File: config.mk
export PLATFORM = asap7
export DESIGN_NAME = sort_frame_collector
export DESIGN_NICKNAME = d
export VERILOG_FILES = /design/src/rtl/sort_frame_collector.sv
export SDC_FILE = /design/constraint.sdc
export NUM_CORES = 1
export LEC_CHECK = 0
export BUFFER_PORTS_ARGS = -buffer_cell BUFx2_ASAP7_75t_R
export CAP_MARGIN = 20
export CORE_MARGIN = 1
export CORE_UTILIZATION = 45
export CORNER = TC
export DETAILED_ROUTE_END_ITERATION = 16
export GPL_ROUTABILITY_DRIVEN = 1
export PLACE_DENSITY_LB_ADDON = 0.12
export SETUP_SLACK_MARGIN = 50.0
export SLEW_MARGIN = 20
export SYNTH_ARGS = -nofsm -noshare
export SYNTH_HDL_FRONTEND = slang
export SYNTH_SLANG_ARGS = --single-unit
File: constraint.sdc
# times in ps, capacitances in fF
create_clock -name CLK -period 450 [get_ports CLK]
set_clock_uncertainty 20 [all_clocks]
set_input_delay 45 -clock CLK [delete_from_list [all_inputs] [get_ports CLK]]
set_output_delay 45 -clock CLK [all_outputs]
set_load 1 [all_outputs]
File: src/rtl/sort_frame_collector.sv
// sort_frame_collector: gathers a nibble stream into a 5-slot frame for the bubble sorter.
// Short frames (in_last) are padded with PAD; the frame is held until the consumer accepts.
`default_nettype none

module sort_frame_collector #(
    parameter int                 WIDTH = 4,
    parameter logic [WIDTH-1:0]   PAD   = {WIDTH{1'b0}}
) (
    input  logic             CLK,
    input  logic             RST,
    input  logic             clear,
    input  logic             in_valid,
    input  logic [WIDTH-1:0] in_data,
    input  logic             in_last,
    output logic             in_ready,
    output logic [WIDTH-1:0] out0,
    output logic [WIDTH-1:0] out1,
    output logic [WIDTH-1:0] out2,
    output logic [WIDTH-1:0] out3,
    output logic [WIDTH-1:0] out4,
    output logic [2:0]       frame_len,
    output logic             out_valid,
    input  logic             out_ready
);

    typedef enum logic [1:0] {
        IDLE = 2'd0,
        FILL = 2'd1,
        FULL = 2'd2
    } state_t;

    state_t           state;
    logic [2:0]       idx;
    logic [WIDTH-1:0] slot [0:4];
    logic             frame_done;

    // A fifth element closes the frame whether or not in_last accompanies it.
    assign frame_done = (idx == 3'd4) || in_last;

    always_ff @(posedge CLK or posedge RST) begin
        if (RST) begin
            state     <= IDLE;
            idx       <= 3'd0;
            frame_len <= 3'd0;
            for (int i = 0; i < 5; i++) begin
                slot[i] <= {WIDTH{1'b0}};
            end
        end else begin
            case (state)
                IDLE: state <= FILL;
                FILL: begin
                    if (clear) begin
                        idx <= 3'd0;
                    end else if (in_valid) begin
                        for (int i = 0; i < 5; i++) begin
                            if (3'(i) == idx) begin
                                slot[i] <= in_data;
                            end else if (frame_done && (3'(i) > idx)) begin
                                slot[i] <= PAD;
                            end
                        end
                        if (frame_done) begin
                            frame_len <= idx + 3'd1;
                            idx       <= 3'd0;
                            state     <= FULL;
                        end else begin
                            idx <= idx + 3'd1;
                        end
                    end
                end
                FULL: begin
                    // clear wins over out_ready; both return to FILL with an empty index.
                    if (clear) begin
                        idx   <= 3'd0;
                        state <= FILL;
                    end else if (out_ready) begin
                        state <= FILL;
                    end
                end
                default: state <= IDLE;
            endcase
        end
    end

    assign in_ready  = (state == FILL);
    assign out_valid = (state == FULL);
    assign out0      = slot[0];
    assign out1      = slot[1];
    assign out2      = slot[2];
    assign out3      = slot[3];
    assign out4      = slot[4];

endmodule

`default_nettype wire

==> results of run 1 <==
==> per-stage QoR <==
step,util,cells,total power [mW]
after global placement,0.5793,244,0.1043
after detailed placement,0.5793,244,0.1048
after CTS,0.5944,253,0.1345
final,0.6045,257,0.1349
after global routing,0.6045,257,0.1399
after floorplan,-,166,0.09248
==> power groups by stage <==
stage                     combinational (mW)  clock, mW  sequential [mW]
after floorplan                       0.0284          0           0.0640
after global placement                0.0390          0           0.0653
after detailed placement              0.0394          0           0.0654
after CTS                             0.0402     0.0310           0.0634
after global routing                  0.0432     0.0329           0.0638
final                                 0.0409     0.0307           0.0633
==> repair_timing <==
| action | CTS | global route |
|---|---|---|
| setup buffers | 0 | 0 |
| resized for setup | 0 | 0 |
| endpoints found under the hold margin | 17 | 9 |
| hold buffers | 5 | 2 |
==> cells in the final DEF, fill, tap and decap left out, types with 5 or more instances in the layout <==
cell type / count
AND4x2: 5
TIEHIx1: 28
AO32x1: 10
OA21x2: 5
AND2x2: 8
AO21x1: 11
BUFx2: 44
DFFASRHQNx1: 28
INVx1: 29
==> registers in the layout (all words and copies together), names as in the netlist <==
| signal | cells |
|---|---|
| out0 | 4 |
| out1 | 4 |
| out2 | 4 |
| out3 | 4 |
| out4 | 4 |
| frame_len | 3 |
| idx | 3 |
| state | 2 |
==> logic make-up (layout without fill, tap and decap cells) <==
logic type,after synthesis,count (layout),synth area share
AO/OA/AOI/OAI,41,41,0.2301
flip-flops,28,28,0.5170
AND/OR/NAND/NOR,32,32,0.1491
other,1,28,0.002131
XOR/XNOR,1,1,0.007813
buffers and inverters,36,79,0.09375
==> path summary, 6_finish.rpt <==
kind | start | end | cells after the start
max | state[0] | out1[2] | 4
max reg2reg | state[0] | out1[2] | 4
min reg2reg | frame_len[1] | frame_len[1] | 1
min | in_last | out3[1] | 3
min in group asynchronous | RST | out2[1] | 4
max in group asynchronous | RST | out3[0] | 6
==> critical path, delay by kind of cell, from the launching register on <==
family                 cells  cell delay [ps]
flip-flops                 1               92
AO/OA/AOI/OAI              1               29
buffers and inverters      1               20
AND/OR/NAND/NOR            2              107
==> per-layer routing <==
metal,up-vias,share of wire,GRT usage
M4,26,0.079,0.01930
M3,94,0.49,0.1310
M6,0,0,0
M1,593,-,-
M7,-,0,0
M2,844,0.37,0.1441
M5,0,0.060,0.03086
==> area by class of cell <==
class / instances / area (um2) / area share
inverter: 32 / 1.473 / 0.05614
multi-input combinational: 74 / 7.946 / 0.3029
tie: 28 / 1.225 / 0.04669
clock inverter: 1 / 0.07290 / 0.002779
tap: 48 / 1.400 / 0.05336
sequential: 28 / 10.61 / 0.4047
clock buffer: 3 / 0.2187 / 0.008338
timing repair buffer: 43 / 3.281 / 0.1251
==> metrics, run 1 <==
status=completed; register share of total power=0.469; pwr/cell area=5145 nW/um2; static leakage=18.24 nW; Place WS=between 150 and 200 ps; type of origin of the critical path=flop; post-route ant nets=0; Pins Over Slew Limit=0; max-cap check violation count=0; nets@finish=between 200 and 250; Tcrit/Tclk final=0.6279; worst setup margin=167.5 ps; CTS buffer count=3; Internal=0.08766 mW; critical-path cell list=INVx4 -> AND4x2 -> AND3x1 -> AO22x2; CP max stage cell=DFFASRHQNx1; Crit. End Element=flop; Synth warnings=1; CP arrival=303 ps; Clk Latency, worst-skew pair=53 ps; CP Class=flop to flop; M3 wire length=around 200 um; Synth top cells by count=29 x INVx1, 28 x DFFASRHQNx1, 11 x AO21x1, 10 x AO32x1, 8 x AND2x2; Critical Path RT=between 400 and 500 ps; switching pwr=0.04727 mW; #FFs+latches synth=28; die extent in y=8.754 um; CTS tree=built; Placement Cell Area=25.14 um2; Highest Clock Rate=about 3500 MHz; top_reg_cell synth=DFFASRHQNx1; total global-route track usage=0.06633; Slew HR=0.6738; DR WL M4=32 um; DP HPWL=roughly 310 um; Vias=about 1600; die width=a little under 9 um; core area=43.39 um2; clock transition at the registers of the reported paths=50 ps; layout cell share with drive strength beyond 1=0.3828; Cell Area, Synth=20.53 um2; DRT Pass-1 Iters=3; Starting Density=0.4731; Area Overhead vs Synth=27.77%; largest area contributor in the netlist=DFFASRHQNx1; Gate power share=0.303; total die area=76.63 um2; Synth cell types=28; Final GP Congestion=around 0.5; grt ovf=0; Sw Share=0.3503; Final Hold Fails=0; Synth area leaders=DFFASRHQNx1 52%, INVx1 6.2%, AO32x1 5.7%; CTS root buffer=BUFx2; Post-Layout Inst Area=26.23 um2; sequential share of the synthesized area=0.5170; Syn Area/Cell=0.1477 um2; setup slack, reg-to-reg=167 ps; Via density=6.058; Hold Path Class=primary input to flop; I/O pin total=35; M2 WL=148 um; peak supply drop=1.229 mV; ANT cells=0; Yosys top cell area share=0.5170; # DRC=0; setup TNS=0 ps; # rows=24; hold_ws=roughly 2.2 ps; crit path max fanout=18; number of global-route vias before repair=1378; drt wl/cell=1.568 um; top-count cell post-synth=INVx1; clock share of power=0.228; Slew @ Worst Pin=104.4 ps; RSZ-0062 raised after global routing=false; first-pass GRT wire length=656 um; Iteration-0 DRC Markers=67; Filler Cells Inserted=245; Final setup viols=0; max incr delay on CP=a little over 90 ps; clock sink count=28; H-Tree Depth=1; largest net degree at the start of global routing=29; final WL=about 400 um; minimum clock period=around 280 ps; Async S/R FF share, synth=1.000; Gate Count Post-Synth=around 140; Clock Path Buffers=2; Port Buffers=34
No activity file was read; power rests on OpenSTA's default activity.
==> run 2: changes to the inputs <==
==> constraint.sdc (replaced) <==
# times in ps, capacitances in fF
create_clock -name CLK -period 290 [get_ports CLK]
set_clock_uncertainty 20 [all_clocks]
set_input_delay 29 -clock CLK [delete_from_list [all_inputs] [get_ports CLK]]
set_output_delay 29 -clock CLK [all_outputs]
set_load 1 [all_outputs]
==> metrics, run 2 (same netlist as run 1, synthesis figures left out) <==
M4 usage=0.01769 (-0.001609); Area Overhead vs Synth=41.69%; DR WL M4=45 um (+41%); Final Hold Fails=0 (unchanged); type of origin of the critical path=flop; I/O pin total=35 (unchanged); Final setup viols=0 (unchanged); Starting Density=0.4731 (unchanged); minimum clock period=250.5 ps (-32.04 ps); M3 Use GR=0.1546 (+0.02363); DP HPWL=311.3 um (+0.13%); CTS root buffer=BUFx2; commonest cells after routing, fill and taps aside=51 x BUFx2, 28 x INVx1, 28 x DFFASRHQNx1, 28 x TIEHIx1, 14 x BUFx3; Final GP Congestion=0.4918 (-2.2%); M2 WL=160 um (+8.1%); Critical Path RT=323 ps (-148 ps); commonest non-fill, non-tap cell in the layout=BUFx2; worst setup margin=39.50 ps (-128.0 ps); die width=8.754 um (unchanged); setup TNS=0 ps (unchanged); Port Buffers=34 (unchanged); Iteration-0 DRC Markers=31 (-54%); gr busiest metal=M2; static leakage=22.95 nW (+26%); largest net degree at the start of global routing=29 (unchanged); CTS tree=built; clock transition at the registers of the reported paths=48 ps (-2 ps); pwr/cell area=7540 nW/um2 (+47%); CP arrival=283 ps (-20 ps); Clk Latency, worst-skew pair=53 ps (about the same); Slew HR=0.7302 (+0.05631); Pins Over Slew Limit=0 (unchanged); Final Core Density=0.6704 (+0.06586); Crit. End Element=flop; number of global-route vias before repair=1586 (+15%); Clock Path Buffers=2 (unchanged); H-Tree Depth=1 (unchanged); grt ovf=0 (unchanged); # DRC=0 (unchanged); RSZ-0062 raised after global routing=true; CP Class=flop to flop; Via density=6.025 (-0.55%); clock sink count=28 (unchanged); core area=43.39 um2 (unchanged); drt wl/cell=1.596 um (+1.8%); DRT Pass-1 Iters=2 (-1); first-pass GRT wire length=719 um (+9.6%); Highest Clock Rate=3992 MHz (+13%); ANT cells=0 (unchanged); Place WS=27.43 ps (-145.1 ps); die extent in y=8.754 um (unchanged); total die area=76.63 um2 (unchanged); max-cap check violation count=0 (unchanged); Hold Path Class=primary input to flop; Slew @ Worst Pin=86.35 ps (-18.02 ps); # rows=24 (unchanged); peak supply drop=2.263 mV (+84%); total global-route track usage=0.07287 (+0.006538); CTS buffer count=3 (unchanged); final WL=450 um (+12%); Tcrit/Tclk final=0.8638 (+0.2359); M3 wire length=225 um (+14%); crit path max fanout=4 (-14); global routing usage on M2=0.1568 (+0.01278); status=completed; layout cell share with drive strength beyond 1=0.4786 (+0.09586); Vias=1699 (+9.1%); nets@finish=245 (+11%); post-route ant nets=0 (unchanged)
-- run 2: cell types whose count changed in the layout (fill, tap and decap cells not counted), sizes merged --
cell / change
BUF: +24
AND4: +1
-- run 2: timing repair --
| action | CTS | global route |
|---|---|---|
| setup buffers | 9 | 5 |
| endpoints found under the hold margin | 49 | 0 |
| resized for setup | 7 | 5 |
| pin swaps | 7 | 9 |
| cloned | 1 | 0 |
| hold buffers | 15 | 0 |
| setup endpoints to repair | 25 | 28 |
-- run 2: through the flow --
| stage | power, mW | area [um2] | std cells | hold slack (ps) |
|---|---|---|---|---|
| floorplan | 0.1435 | 21.71 | 166 | 17.38 |
| global placement | 0.1632 | 25.49 | 248 | 38.12 |
| detailed placement | 0.1642 | 25.49 | 248 | 38.81 |
| CTS | 0.2175 | 28.39 | 277 | 0.9822 |
| global route | 0.2277 | 29.09 | 282 | -0.1701 |
| finish | 0.2193 | 29.09 | 282 | 1.918 |
-- run 2: worst paths after layout --
path	start	endpoint	slack (ps)	depth (start not counted)
worst max-delay path	state[0]	out1[1]	39	4
worst min-delay path	in_data[1]	out2[1]	2	4
worst max register to register	state[0]	out1[1]	39	4
worst min register to register	frame_len[1]	frame_len[1]	36	1
max in group asynchronous	RST	out3[1]	206	5
min in group asynchronous	RST	frame_len[0]	13	5
-- run 2: area by class of cell --
| class | instances | area (um2) |
|---|---|---|
| Inverter | 32 | 1.487 |
| Timing Repair Buffer | 67 | 5.453 |
| Tie cell | 28 | 1.225 |
| Fill cell | 245 | 14.30 |
| Multi-Input combinational cell | 75 | 8.617 |
| Sequential cell | 28 | 10.61 |
| Clock inverter | 1 | 0.07290 |
| Clock buffer | 3 | 0.2187 |
| Tap cell | 48 | 1.400 |
-- run 2: layer usage --
| metal | vias up | share of wire |
|---|---|---|
| M1 | 646 | - |
| M2 | 926 | 0.36 |
| M3 | 102 | 0.50 |
| M4 | 25 | 0.10 |
| M5 | 0 | 0.042 |
| M6 | 0 | 0 |
| M7 | - | 0 |
-- run 2: worst max-delay path: stages, from the launching register on --
cell and delay [ps]:
DFFASRHQNx1 81, BUFx3 31, OR4x1 34, OR4x1 51
AO22x2 33
-- run 2: where the power goes --
group / switching (mW) / total, mW / leakage [nW] / internal, mW
registers: 0.00491 / 0.0963 / 4.34 / 0.0914
clock network: 0.0348 / 0.0471 / 0.281 / 0.0123
logic: 0.0366 / 0.0759 / 18.3 / 0.0393
total: 0.0762 / 0.219 / 23.0 / 0.143
